--- src/rtl/alu_test_sequencer_pkg.sv ---
`default_nettype none
// ---------------------------------------------------------------------------
// alu_test_sequencer_pkg : shared state encoding and vector-width helper
// Revision: 1.0
// ---------------------------------------------------------------------------
package alu_test_sequencer_pkg;

    typedef enum logic [1:0] {
        ST_IDLE  = 2'd0,
        ST_RUN   = 2'd1,
        ST_DRAIN = 2'd2,
        ST_DONE  = 2'd3
    } state_t;

    // Vector is {S[1:0], Cin, A[N-1:0], B[N-1:0]}
    function automatic int vec_width(input int n);
        return 2 * n + 3;
    endfunction

endpackage
`default_nettype wire

--- src/rtl/alu_test_sequencer_if.sv ---
`default_nettype none
// ---------------------------------------------------------------------------
// alu_test_sequencer_if : stimulus/result bus between sequencer and datapath
// Revision: 1.0
// ---------------------------------------------------------------------------
interface alu_test_sequencer_if #(
    parameter int N = 4
);
    logic [N-1:0] A;
    logic [N-1:0] B;
    logic [1:0]   S;
    logic         Cin;
    logic [N:0]   myresult;
    logic [N:0]   goodresult;

    modport master (output A, B, S, Cin, input myresult, goodresult);
    modport slave  (input A, B, S, Cin, output myresult, goodresult);
endinterface
`default_nettype wire

--- src/rtl/alu_test_sequencer_vec_delay_line.sv ---
`default_nettype none
// ---------------------------------------------------------------------------
// vec_delay_line : DEPTH-stage negedge shift register for vector tags
// Revision: 1.0
// ---------------------------------------------------------------------------
module vec_delay_line #(
    parameter int W     = 12,
    parameter int DEPTH = 2
) (
    input  wire logic         CLK,
    input  wire logic         RST,
    input  wire logic [W-1:0] din,
    output logic      [W-1:0] dout
);

    logic [W-1:0] r_sh [DEPTH];

    always_ff @(negedge CLK or negedge RST) begin
        if (!RST) begin
            for (int i = 0; i < DEPTH; i++) r_sh[i] <= '0;
        end else begin
            r_sh[0] <= din;
            for (int i = 1; i < DEPTH; i++) r_sh[i] <= r_sh[i-1];
        end
    end

    assign dout = r_sh[DEPTH-1];

endmodule
`default_nettype wire

--- src/rtl/alu_test_sequencer.sv ---
`default_nettype none
// ---------------------------------------------------------------------------
// alu_test_sequencer : sweeps all ALU vectors and counts result mismatches
// Revision: 1.0
// ---------------------------------------------------------------------------
module alu_test_sequencer
    import alu_test_sequencer_pkg::*;
#(
    parameter int N    = 4,
    parameter int LAT  = 2,
    parameter int ERRW = 12
) (
    input  wire logic                      CLK,
    input  wire logic                      RST,
    input  wire logic                      start,
    alu_test_sequencer_if.master           dp,
    output logic                           busy,
    output logic                           done,
    output logic                           err_flag,
    output logic [ERRW-1:0]                err_cnt,
    output logic [vec_width(N)-1:0]        first_err_vec
);

    localparam int               c_VW         = vec_width(N);
    localparam logic [c_VW-1:0]  c_LAST_VEC   = '1;
    localparam int               c_DW         = $clog2(LAT + 1);
    localparam logic [c_DW-1:0]  c_DRAIN_LAST = c_DW'(LAT - 1);

    state_t              r_state;
    logic [c_VW-1:0]     r_vec;
    logic [c_DW-1:0]     r_drain;
    logic                r_busy;
    logic                r_done;
    logic                r_err_flag;
    logic [ERRW-1:0]     r_err_cnt;
    logic [c_VW-1:0]     r_first;

    logic [c_VW:0]       w_din;
    logic [c_VW:0]       w_tail;
    logic                w_start_ok;
    logic                w_mismatch;

    assign w_start_ok = start && (r_state == ST_IDLE || r_state == ST_DONE);
    // Case inequality so X/Z on the datapath result counts as a failure
    assign w_mismatch = w_tail[c_VW] && (dp.myresult !== dp.goodresult);

    always_comb begin
        w_din = '0;
        case (r_state)
            ST_IDLE, ST_DONE: if (start) w_din = {1'b1, {c_VW{1'b0}}};
            ST_RUN:           if (r_vec != c_LAST_VEC) w_din = {1'b1, c_VW'(r_vec + 1'b1)};
            default:          w_din = '0;
        endcase
    end

    vec_delay_line #(
        .W     (c_VW + 1),
        .DEPTH (LAT)
    ) u_delay (
        .CLK  (CLK),
        .RST  (RST),
        .din  (w_din),
        .dout (w_tail)
    );

    always_ff @(negedge CLK or negedge RST) begin
        if (!RST) begin
            r_state <= ST_IDLE;
            r_vec   <= '0;
            r_drain <= '0;
            r_busy  <= 1'b0;
            r_done  <= 1'b0;
        end else begin
            case (r_state)
                ST_IDLE, ST_DONE: begin
                    if (start) begin
                        r_state <= ST_RUN;
                        r_vec   <= '0;
                        r_busy  <= 1'b1;
                        r_done  <= 1'b0;
                    end
                end
                ST_RUN: begin
                    if (r_vec == c_LAST_VEC) begin
                        // The transition edge is the first of the LAT empty pushes
                        if (LAT == 1) begin
                            r_state <= ST_DONE;
                            r_busy  <= 1'b0;
                            r_done  <= 1'b1;
                        end else begin
                            r_state <= ST_DRAIN;
                            r_drain <= c_DW'(1);
                        end
                    end else begin
                        r_vec <= r_vec + 1'b1;
                    end
                end
                ST_DRAIN: begin
                    if (r_drain == c_DRAIN_LAST) begin
                        r_state <= ST_DONE;
                        r_busy  <= 1'b0;
                        r_done  <= 1'b1;
                    end else begin
                        r_drain <= r_drain + 1'b1;
                    end
                end
                default: r_state <= ST_IDLE;
            endcase
        end
    end

    always_ff @(negedge CLK or negedge RST) begin
        if (!RST) begin
            r_err_flag <= 1'b0;
            r_err_cnt  <= '0;
            r_first    <= '0;
        end else if (w_start_ok) begin
            r_err_flag <= 1'b0;
            r_err_cnt  <= '0;
            r_first    <= '0;
        end else if (w_mismatch) begin
            if (r_err_cnt != {ERRW{1'b1}}) r_err_cnt <= r_err_cnt + 1'b1;
            r_err_flag <= 1'b1;
            if (!r_err_flag) r_first <= w_tail[c_VW-1:0];
        end
    end

    assign dp.B          = r_vec[N-1:0];
    assign dp.A          = r_vec[2*N-1:N];
    assign dp.Cin        = r_vec[2*N];
    assign dp.S          = r_vec[c_VW-1:c_VW-2];
    assign busy          = r_busy;
    assign done          = r_done;
    assign err_flag      = r_err_flag;
    assign err_cnt       = r_err_cnt;
    assign first_err_vec = r_first;

endmodule
`default_nettype wire

--- src/flat_wrapper.sv ---
// flat-port wrapper written by rule: the top's interface ports become plain ports
module alu_test_sequencer_flat import alu_test_sequencer_pkg::*;
#(
    parameter int N    = 4,
    parameter int LAT  = 2,
    parameter int ERRW = 12
)
  (CLK, RST, start, busy, done, err_flag, err_cnt, first_err_vec, dp_A, dp_B, dp_S, dp_Cin, dp_myresult, dp_goodresult);
  alu_test_sequencer_if #(.N(N)) dp_i ();
  input  wire logic CLK;
  input  wire logic RST;
  input  wire logic start;
  output logic busy;
  output logic done;
  output logic err_flag;
  output logic [ERRW-1:0] err_cnt;
  output logic [vec_width(N)-1:0] first_err_vec;
  output wire logic [$bits(dp_i.A)-1:0] dp_A;
  output wire logic [$bits(dp_i.B)-1:0] dp_B;
  output wire logic [$bits(dp_i.S)-1:0] dp_S;
  output wire logic [$bits(dp_i.Cin)-1:0] dp_Cin;
  input wire logic [$bits(dp_i.myresult)-1:0] dp_myresult;
  input wire logic [$bits(dp_i.goodresult)-1:0] dp_goodresult;
  assign dp_A = dp_i.A;
  assign dp_B = dp_i.B;
  assign dp_S = dp_i.S;
  assign dp_Cin = dp_i.Cin;
  assign dp_i.myresult = dp_myresult;
  assign dp_i.goodresult = dp_goodresult;
  alu_test_sequencer #(.N(N), .LAT(LAT), .ERRW(ERRW)) u_core (.CLK(CLK), .RST(RST), .start(start), .dp(dp_i), .busy(busy), .done(done), .err_flag(err_flag), .err_cnt(err_cnt), .first_err_vec(first_err_vec));
endmodule
--- config.mk ---
export PLATFORM = ihp-sg13g2
export DESIGN_NAME = alu_test_sequencer_flat
export DESIGN_NICKNAME = d
export VERILOG_FILES = /design/src/rtl/alu_test_sequencer_pkg.sv /design/src/rtl/alu_test_sequencer_if.sv /design/src/rtl/alu_test_sequencer_vec_delay_line.sv /design/src/rtl/alu_test_sequencer.sv /design/src/flat_wrapper.sv
export SDC_FILE = /design/constraint.sdc
export NUM_CORES = 1
export LEC_CHECK = 0
export BUFFER_PORTS_ARGS = -buffer_cell sg13g2_buf_2
export CAP_MARGIN = 20
export CORE_AREA = 18 18 118 140
export CTS_CLUSTER_SIZE = 6
export DETAILED_ROUTE_END_ITERATION = 10
export DIE_AREA = 0 0 136 158
export GPL_TIMING_DRIVEN = 0
export PLACE_DENSITY = 0.66
export SLEW_MARGIN = 25
export SYNTH_ARGS = -nofsm -noshare
export SYNTH_HDL_FRONTEND = slang
export SYNTH_HIERARCHICAL = 1
export SYNTH_SLANG_ARGS = --single-unit
--- constraint.sdc ---
create_clock -name CLK -period 1.9 [get_ports CLK]
set_clock_uncertainty 0.2 [all_clocks]
set_input_delay 0.095 -clock CLK [delete_from_list [all_inputs] [get_ports CLK]]
set_output_delay 0.095 -clock CLK [all_outputs]
set_load 0.02 [all_outputs]
==> results.sh, run 1 <==
export IMPL_grt_pass1_wl_um=15000
export IMPL_start_util_pct=42.4
export IMPL_total_leakage_power_uw=0.345
export IMPL_clock_sinks=65
export IMPL_clk_pin_slew_ns=0.03
export IMPL_drive_gt1_share_pct=32.6
export IMPL_area_growth_syn_to_layout_pct=49.3
export IMPL_min_path_type="register to register"
export IMPL_core_area_um2=12000
export IMPL_antenna_found_initial=0
export IMPL_cts_tree="built"
export IMPL_violations="fanout limit"
export IMPL_grt_pass1_vias=2372
export IMPL_fanout_violations=1
export IMPL_relSlewSlack_pct=88.9
export IMPL_slew_viol_final=0
export IMPL_cts_buffers=17
export IMPL_synth_area_per_cell_um2=19.3
export IMPL_die_x_um=136
export IMPL_synthCells=264
export IMPL_post_place_ws_ns=-0.449
export IMPL_status="finished, violations left"
export IMPL_critPathKind="input pin to register"
export IMPL_first_pass_iters=4
export IMPL_end_kind="register"
export IMPL_gr_usage_all_layers_pct=6.39
export IMPL_num_io_pins=50
export IMPL_nets=468
export IMPL_synth_flop_cell="dfrbpq_1"
export IMPL_fin_util_pct=63.4
export IMPL_drtIter0Drc=112
export IMPL_ant_nets=0
export IMPL_synth_area_top_cells="dfrbpq_1 (62%), a21oi_1 (4.3%), a21o_1 (4.0%)"
export IMPL_drc_errors=0
export IMPL_synth_top_area_cell="dfrbpq_1"
export IMPL_gp_congestion=0.470
export IMPL_clk_latency_ns=0.32
export IMPL_maxCapViolCount=0
export IMPL_worstMarginPinSlew_ns=0.279
export IMPL_powerDensity_nw_per_um2=569
export IMPL_setup_viol=0
export IMPL_whs_ns=0.0899
export IMPL_h_tree_depth=4
export IMPL_antenna_cells=0
export IMPL_syn_num_nets=277
export IMPL_worst_setup_path_start_kind="input pin"
export IMPL_gr_total_overflow=0
export IMPL_grt_start_max_net_pins=17
export IMPL_row_count=32
export IMPL_seq_area_frac_synth_pct=62.4
export IMPL_die_y_um=158
export IMPL_setup_ws_ns=0.0156
export IMPL_peakVddDrop_v=0.00602
export IMPL_hold_viol=0
export IMPL_dieArea_um2=21500
export IMPL_vias_per_cell=5.19
export IMPL_post_dp_hpwl_um=6140
export IMPL_root_buffer="buf_4"
export IMPL_cts_buffer_depth=2
export IMPL_tapCellCount=0
export IMPL_crit_required_ns=0.95
export IMPL_wl_per_cell_um=20.4
export IMPL_synth_top_cell_area_share_pct=62.4
export IMPL_wirelength_um=9530
export IMPL_vias=2420
export IMPL_yosysWarnings=5
export IMPL_ys_ff_latch=65
export IMPL_synth_distinct_cells=25
export IMPL_port_buffers=49
export IMPL_cp_max_fo=3
export IMPL_synth_area_um2=5100
export IMPL_worstPathArrival_ns=0.94
export IMPL_rsz0062_at_grt="true"
cells in the mapped netlist, drive strengths merged, types with 2 or more instances:
master   n
a21o    16
a21oi   24
a221oi   3
and2    10
and3     3
and4     5
buf     21
dfrbpq  65
inv     15
mux2     2
nand2   20
nand2b  15
nand3   13
nand4    2
nor2    19
nor2b    2
nor3     5
o21ai    5
xnor2    6
xor2    12
cell families (layout without fill, tap and decap cells):
group           count (synthesis)  count (layout)  synth area share, %
flops                          65              65                 62.4
simple gates                   94              94                 16.3
xor+xnor                       18              18                 5.12
buf+inv                        36             238                 5.23
mux                             2               2                0.711
compound gates                 49              49                 10.2
cell type report:
type | instances | area [um2]
Inverter | 13 | 70.8
Buffer | 21 | 189
Timing Repair Buffer | 109 | 1500
Multi-Input combinational cell | 163 | 1660
Fill cell | 593 | 4400
Clock buffer | 20 | 463
Clock inverter | 75 | 488
Sequential cell | 65 | 3240
critical path, stage by stage:
cell      delay [ns]
buf_2           0.06
xor2_1          0.10
nor3_2          0.15
buf_1           0.12
a221oi_1        0.09
buf_2           0.11
nand2_1         0.05
mux2_1          0.16
registers in the layout (all words and copies together) (netlist names):
register,flops
u_core/first_err_vec,11
u_core/err_cnt,12
u_core/err_flag,1
u_core/u_delay/dout,12
u_core/u_delay/r_sh,12
u_core/r_state,2
u_core/done,1
u_core/busy,1
u_core/r_vec,11
u_core/r_drain,2
metal layers:
layer   share of wire [%]  up-vias  wire [um]  track usage [%]
Metal4                1.7        0        164            0.154
Metal2                 64     1064       6120             18.6
Metal3                 34       38       3240             8.07
Metal5                  0        -          0                0
Metal1                  -     1318          -                -
cells in the final DEF, fill, tap and decap left out, types with 2 or more instances in the layout:
master          n
nand2_1        20
inv_1          56
and3_1          3
dfrbpq_1       32
nand4_1         2
nor2_1         18
buf_8          54
dfrbpq_2       33
a221oi_1        3
nand2b_1       15
inv_2          26
buf_2          26
o21ai_1         5
a21oi_1        23
nor3_1          4
xor2_1         12
and4_1          5
dlygate4sd3_1  12
and2_1         10
a21o_1         16
nor2b_1         2
buf_4           4
buf_1          54
inv_4           6
mux2_1          2
xnor2_1         6
nand3_1        13
metrics by stage:
| step | total power [uW] | area, um2 | setup TNS [ns] | std cells |
|---|---|---|---|---|
| after floorplan | 2440 | 5110 | -1.83 | 264 |
| after global placement | 2590 | 5550 | -30.72 | 313 |
| after detailed placement | 2610 | 5680 | -20.28 | 331 |
| after CTS | 4200 | 7130 | -0.00656 | 439 |
| after global routing | 4540 | 7620 | -0.101 | 466 |
| final | 4330 | 7620 | 0 | 466 |
final timing paths:
check	slack [ns]	endpoint	start	cells past startpoint
worst max-delay path	0.02	u_core/err_cnt[1]	dp_goodresult[3]	8
worst min-delay path	0.09	u_core/r_drain[0]	u_core/r_drain[1]	1
worst max register to register	0.21	u_core/r_vec[0]	u_core/r_vec[0]	9
worst min register to register	0.09	u_core/r_drain[0]	u_core/r_drain[1]	1
max in group asynchronous	0.12	u_core/u_delay/dout[1]	RST	5
min in group asynchronous	0.98	u_core/u_delay/r_sh[14]	RST	3
power breakdown:
group          internal, uW  switching (uW)
logic                   373             259
clock network           921             710
registers              1980            86.0
repair_timing:
item                       CTS  global route
setup endpoints to repair   42            76
gates resized for setup     40            38
pin swaps                    2             5
hold endpoints to repair    12             0
hold buffers                12             0
setup buffers                3            27
Note: power is estimated with default switching activity, not from simulation.
==> inputs of run 2 (changes only) <==
--- a/config.mk
+++ b/config.mk
@@ -13,6 +13,7 @@
 export DIE_AREA = 0 0 136 158
 export GPL_TIMING_DRIVEN = 0
 export PLACE_DENSITY = 0.66
+export SETUP_SLACK_MARGIN = 0.05
 export SLEW_MARGIN = 25
 export SYNTH_ARGS = -nofsm -noshare
 export SYNTH_HDL_FRONTEND = slang
==> run 2 against run 1 <==
Net effect: the run ends with fanout limit, setup timing unresolved; clock-buffer cell count up 1; non-clock buffer count is 17 higher; die area stayed put; sequential power is essentially flat; final area is 5.0% higher; final cell count increased by 3.9%; via count up 3.6%; first-iteration DRC count grew 11%; setup slack lost 0.022 ns; highest routed layer unchanged.
==> results.sh, run 2 (synthesized netlist as in run 1, its figures left out) <==
export IMPL_status="finished, violations left"
export IMPL_violations="fanout limit, setup timing"
export IMPL_wl_per_cell_um=21.2
export IMPL_whs_ns=0.0877
export IMPL_regToRegSetupSlack_ns=0.18
export IMPL_reg2reg_from="u_core/r_vec[0]"
export IMPL_core_area_um2=12000
export IMPL_rsz0062_at_grt="true"
export IMPL_antenna_found_initial=0
export IMPL_dieArea_um2=21500
export IMPL_fanout_violations=1
export IMPL_rr_worst_depth=9
export IMPL_peakVddDrop_v=0.00609
export IMPL_antenna_cells=0
export IMPL_tapCellCount=0
export IMPL_grt_start_max_net_pins=17
export IMPL_hold_path_depth=1
export IMPL_multiInputGateArea_um2=1700
export IMPL_reg2reg_to="u_core/r_vec[1]"
export IMPL_drive_gt1_share_pct=34.1
export IMPL_clk_pin_slew_ns=0.03
export IMPL_powerDensity_nw_per_um2=553
export IMPL_grt_pass1_wl_um=16000
export IMPL_drtIter0Drc=124
export IMPL_cts_buffers=17
export IMPL_mostFrequentLayoutCells="buf_1 (71), buf_8 (63), inv_1 (57)"
export IMPL_wirelength_um=10300
export IMPL_cts_buffer_depth=2
export IMPL_cts_tree="built"
export IMPL_end_kind="register"
export IMPL_total_leakage_power_uw=0.331
export IMPL_gr_usage_all_layers_pct=6.81
export IMPL_worst_setup_path_start_kind="input pin"
export IMPL_drc_errors=0
export IMPL_slew_viol_final=0
export IMPL_holdCritStartpoint="u_core/r_drain[1]"
export IMPL_grt_pass1_vias=2463
export IMPL_min_path_type="register to register"
export IMPL_ant_nets=0
export IMPL_clock_sinks=65
export IMPL_worstMarginPinSlew_ns=0.264
export IMPL_relSlewSlack_pct=89.5
export IMPL_vias=2507
export IMPL_clk_latency_ns=0.33
export IMPL_num_io_pins=50
export IMPL_area_growth_syn_to_layout_pct=56.8
export IMPL_hold_viol=0
export IMPL_root_buffer="buf_4"
export IMPL_register_area_um2=3250
export IMPL_gp_congestion=0.470
export IMPL_vias_per_cell=5.18
export IMPL_row_count=32
export IMPL_setup_ws_ns=-0.00664
export IMPL_final_common_cell="buf_1"
export IMPL_die_y_um=158
export IMPL_die_x_um=136
export IMPL_first_pass_iters=4
export IMPL_h_tree_depth=4
export IMPL_crit_required_ns=0.94
export IMPL_maxCapViolCount=0
export IMPL_worstPathArrival_ns=0.95
export IMPL_critPathKind="input pin to register"
export IMPL_start_util_pct=42.4
export IMPL_num_fill_cells=553
export IMPL_holdPathEnd="u_core/r_drain[0]"
export IMPL_gr_total_overflow=0
export IMPL_cp_max_fo=8
export IMPL_post_dp_hpwl_um=6370
export IMPL_total_power_uw=4430
export IMPL_nets=485
export IMPL_port_buffers=49
export IMPL_setup_viol=2
[run 2: critical path, stage by stage]
cell and delay (ns):
buf_2 0.06, xor2_1 0.13, nor2_2 0.09, a221oi_1 0.17
buf_2 0.13, buf_8 0.08, nand3_1 0.09, a21oi_2 0.09
[run 2: area by class of cell]
cell class | instances | area share, %
Timing Repair Buffer | 126 | 22.7
Buffer | 21 | 2.36
Sequential cell | 65 | 40.6
Multi-Input combinational cell | 163 | 21.3
Clock buffer | 21 | 6.08
Clock inverter | 75 | 6.03
Inverter | 13 | 0.885
[run 2: repair_timing]
action	in CTS	in global routing
setup endpoints to repair	60	63
hold endpoints to repair	12	0
resized for setup	85	19
pin swaps	4	19
setup buffers	29	18
gates cloned	0	0
hold buffers	12	0
[run 2: report_power, final]
group,switching [uW],internal [uW]
logic,306,411
registers,59.9,1980
clock network,713,956
[run 2: layer usage]
metal,share of wire (%),vias up,routed length [um],GRT usage (%)
Metal5,0,-,0,0
Metal2,63,1102,6500,19.9
Metal3,34,50,3480,8.63
Metal1,-,1355,-,-
Metal4,2.8,0,283,0
[run 2: worst max-delay path by stage]
| stage | from | to | slack (ns) | cells past startpoint |
|---|---|---|---|---|
| final | dp_myresult[1] | u_core/err_cnt[6] | -0.007 | 8 |
| after global routing | dp_myresult[1] | u_core/err_cnt[6] | -0.01 | 8 |
| after CTS | dp_goodresult[4] | u_core/err_cnt[1] | 0.01 | 7 |
| after detailed placement | dp_goodresult[3] | u_core/first_err_vec[1] | -0.47 | 8 |
| after global placement | RST | u_core/busy | -0.37 | 1 |
| after floorplan | dp_goodresult[3] | u_core/err_cnt[7] | -0.11 | 6 |
[run 2: stage by stage]
stage | setup WS (ns) | cell area [um2] | instances | util, % | setup TNS (ns)
2_1_floorplan | -0.115 | 5110 | 264 | - | -1.83
3_3_place_gp | -0.373 | 5550 | 313 | 46.2 | -30.95
3_5_place_dp | -0.474 | 5680 | 331 | 47.3 | -18.65
4_1_cts | 0.0144 | 7720 | 466 | 64.2 | 0
5_1_grt | -0.0102 | 8000 | 484 | 66.6 | -0.0174
6_report | -0.00664 | 8000 | 484 | 66.6 | -0.00791
==> inputs of run 3 (changes only) <==
--- a/config.mk
+++ b/config.mk
@@ -5,12 +5,13 @@
 export SDC_FILE = /design/constraint.sdc
 export NUM_CORES = 1
 export LEC_CHECK = 0
+export ABC_AREA = 1
 export BUFFER_PORTS_ARGS = -buffer_cell sg13g2_buf_2
 export CAP_MARGIN = 20
-export CORE_AREA = 18 18 118 140
+export CORE_AREA = 18 18 118 141
 export CTS_CLUSTER_SIZE = 6
 export DETAILED_ROUTE_END_ITERATION = 10
-export DIE_AREA = 0 0 136 158
+export DIE_AREA = 0 0 136 159
 export GPL_TIMING_DRIVEN = 0
 export PLACE_DENSITY = 0.66
 export SETUP_SLACK_MARGIN = 0.05
==> run 3 against run 2 <==
Net effect: the flow finishes with violations (fanout limit); total power rose by 18%; sequential power grew 10%; clock-buffer cell count shrank 1; via count increased by 6.2%; hold slack worse by 0.080 ns; clock power is essentially flat; final area grew 2.5%.
==> results.sh, run 3 <==
export IMPL_status="finished, violations left"
export IMPL_violations="fanout limit"
export IMPL_fanout_violations=1
export IMPL_die_y_um=159
export IMPL_grt_start_max_net_pins=17
export IMPL_worstMarginPinSlew_ns=0.240
export IMPL_post_layout_nonfiller_instances=522
export IMPL_gp_congestion=0.470
export IMPL_yosysMostFrequentCell="dfrbpq_1"
export IMPL_worstSetupStartpoint="u_core/r_vec[1]"
export IMPL_dieArea_um2=21600
export IMPL_gr_total_overflow=0
export IMPL_nets=523
export IMPL_core_area_um2=12000
export IMPL_ant_nets=0
export IMPL_netlist_top_cells_count="dfrbpq_1 (65), nand2_1 (44), inv_1 (35)"
export IMPL_synth_area_um2=5170
export IMPL_syn_num_nets=309
export IMPL_row_count=32
export IMPL_synth_top_cell_area_share_pct=61.6
export IMPL_worstPathArrival_ns=1.56
export IMPL_die_x_um=136
export IMPL_clock_sinks=65
export IMPL_vias=2663
export IMPL_synthCells=296
export IMPL_wl_per_cell_um=19.7
export IMPL_start_util_pct=43.0
export IMPL_dr_wl_metal4_um=183
export IMPL_ys_ff_latch=65
export IMPL_synth_area_per_cell_um2=17.5
export IMPL_clk_pin_slew_ns=0.03
export IMPL_relSlewSlack_pct=90.4
export IMPL_slowest_stage="dfrbpq_2"
export IMPL_wl_metal2_um=6160
export IMPL_routed_wl_metal3_um=3910
export IMPL_grt_pass1_vias=2534
export IMPL_crit_required_ns=1.60
export IMPL_critPathKind="register to output pin"
export IMPL_cpPeakStageDelay_ns=0.20
export IMPL_synth_top_area_cell="dfrbpq_1"
export IMPL_mostFrequentLayoutCells="inv_1 (78), buf_1 (69), buf_8 (65)"
export IMPL_antenna_cells=0
export IMPL_placedInstanceArea_um2=5810
export IMPL_seq_area_frac_synth_pct=61.6
export IMPL_drtIter0Drc=135
export IMPL_synth_flop_cell="dfrbpq_1"
export IMPL_regToRegSetupSlack_ns=0.14
export IMPL_powerDensity_nw_per_um2=636
export IMPL_maxCapViolCount=0
export IMPL_synth_area_top_cells="dfrbpq_1 (62%), nand2_1 (6.2%), nand3_1 (4.4%)"
export IMPL_num_io_pins=50
export IMPL_peakVddDrop_v=0.00786
export IMPL_total_leakage_power_uw=0.323
export IMPL_area_growth_syn_to_layout_pct=58.6
export IMPL_setup_viol=0
export IMPL_h_tree_depth=4
export IMPL_clk_latency_ns=0.33
export IMPL_wirelength_um=10300
export IMPL_total_power_uw=5210
export IMPL_dpl_cell_count=365
export IMPL_cp_max_fo=3
export IMPL_root_buffer="buf_4"
export IMPL_num_fill_cells=540
export IMPL_gr_usage_all_layers_pct=6.58
export IMPL_worst_setup_path_start_kind="register"
export IMPL_post_dp_hpwl_um=6340
export IMPL_crit_buf_inv=1
export IMPL_grt_pass1_wl_um=16100
export IMPL_port_buffers=49
export IMPL_synth_distinct_cells=25
export IMPL_rsz0062_at_grt="true"
export IMPL_vias_per_cell=5.10
export IMPL_cts_tree="built"
export IMPL_final_area_um2=8200
export IMPL_cts_buffer_depth=2
export IMPL_end_kind="output pin"
export IMPL_final_common_cell="inv_1"
export IMPL_drive_gt1_share_pct=35.1
export IMPL_reg2reg_from="u_core/r_vec[1]"
export IMPL_yosysWarnings=5
export IMPL_crit_chain="buf_8"
export IMPL_drc_errors=0
export IMPL_holdCritStartpoint="u_core/u_delay/r_sh[20]"
export IMPL_hold_viol=0
export IMPL_routed_top_layer="Metal5"
export IMPL_cts_buffers=17
export IMPL_antenna_found_initial=0
export IMPL_min_path_type="register to register"
export IMPL_first_pass_iters=4
export IMPL_tapCellCount=0
export IMPL_slew_viol_final=0
export IMPL_path_delay_family="flip-flops"
run 3: layer usage:
layer | GRT usage (%) | vias to the layer above
Metal5 | 0 | -
Metal1 | - | 1435
Metal3 | 9.26 | 45
Metal2 | 17.8 | 1179
Metal4 | 0 | 4
run 3: worst reg2reg max path: cells and delay by family, from the launching register on:
| family | cells | stage delay [ns] |
|---|---|---|
| and+or+nand+nor | 12 | 0.94 |
| DFF | 1 | 0.20 |
| buffers and inverters | 3 | 0.29 |
run 3: power by group:
| group | switching, uW | internal, uW | total (uW) |
|---|---|---|---|
| Sequential | 78.2 | 2170 | 2250 |
| Combinational | 585 | 724 | 1310 |
| Clock | 727 | 922 | 1650 |
run 3: timing repair:
item	4_1_cts	5_1_grt
hold buffers	11	0
resized for setup	94	16
setup buffers	30	22
endpoints found under the setup margin	62	68
hold endpoints to repair	11	0
pin swaps	6	9
run 3: worst paths after layout:
path / cells after the start / to
setup / recovery: 1 / dp_B[1]
hold / removal: 0 / u_core/u_delay/dout[8]
setup reg to reg: 15 / u_core/r_vec[6]
hold reg to reg: 0 / u_core/u_delay/dout[8]
max in group asynchronous: 3 / u_core/u_delay/dout[0]
min in group asynchronous: 2 / u_core/u_delay/r_sh[15]
run 3: cell type report:
cell class / instances / area, um2 / area share [%]
inverter: 34 / 187 / 2.28
buffer: 20 / 234 / 2.86
multi-input combinational: 175 / 1620 / 19.8
sequential: 65 / 3250 / 39.7
clock buffer: 20 / 463 / 5.64
timing repair buffer: 132 / 1950 / 23.8
clock inverter: 76 / 492 / 6.00
run 3: cell families after synthesis:
logic type,count (synthesis),share of synthesized area (%)
buffers and inverters,56,7.72
XOR/XNOR,9,2.53
AND/OR/NAND/NOR,144,24.1
flip-flops,65,61.6
AO/OA/AOI/OAI,22,4.00
run 3: per-stage QoR:
step	worst slack [ns]	TNS, ns	utilization (%)	hold slack [ns]
finish	0.0483	0	68.2	0.00815
global route	0.000905	0	68.2	0.0179
CTS	0.00264	0	65.9	0.00626
detailed placement	-0.427	-12.62	48.4	-0.0158
global placement	-0.365	-28.61	47.1	-0.0163
floorplan	-0.0714	-1.11	-	-0.0164
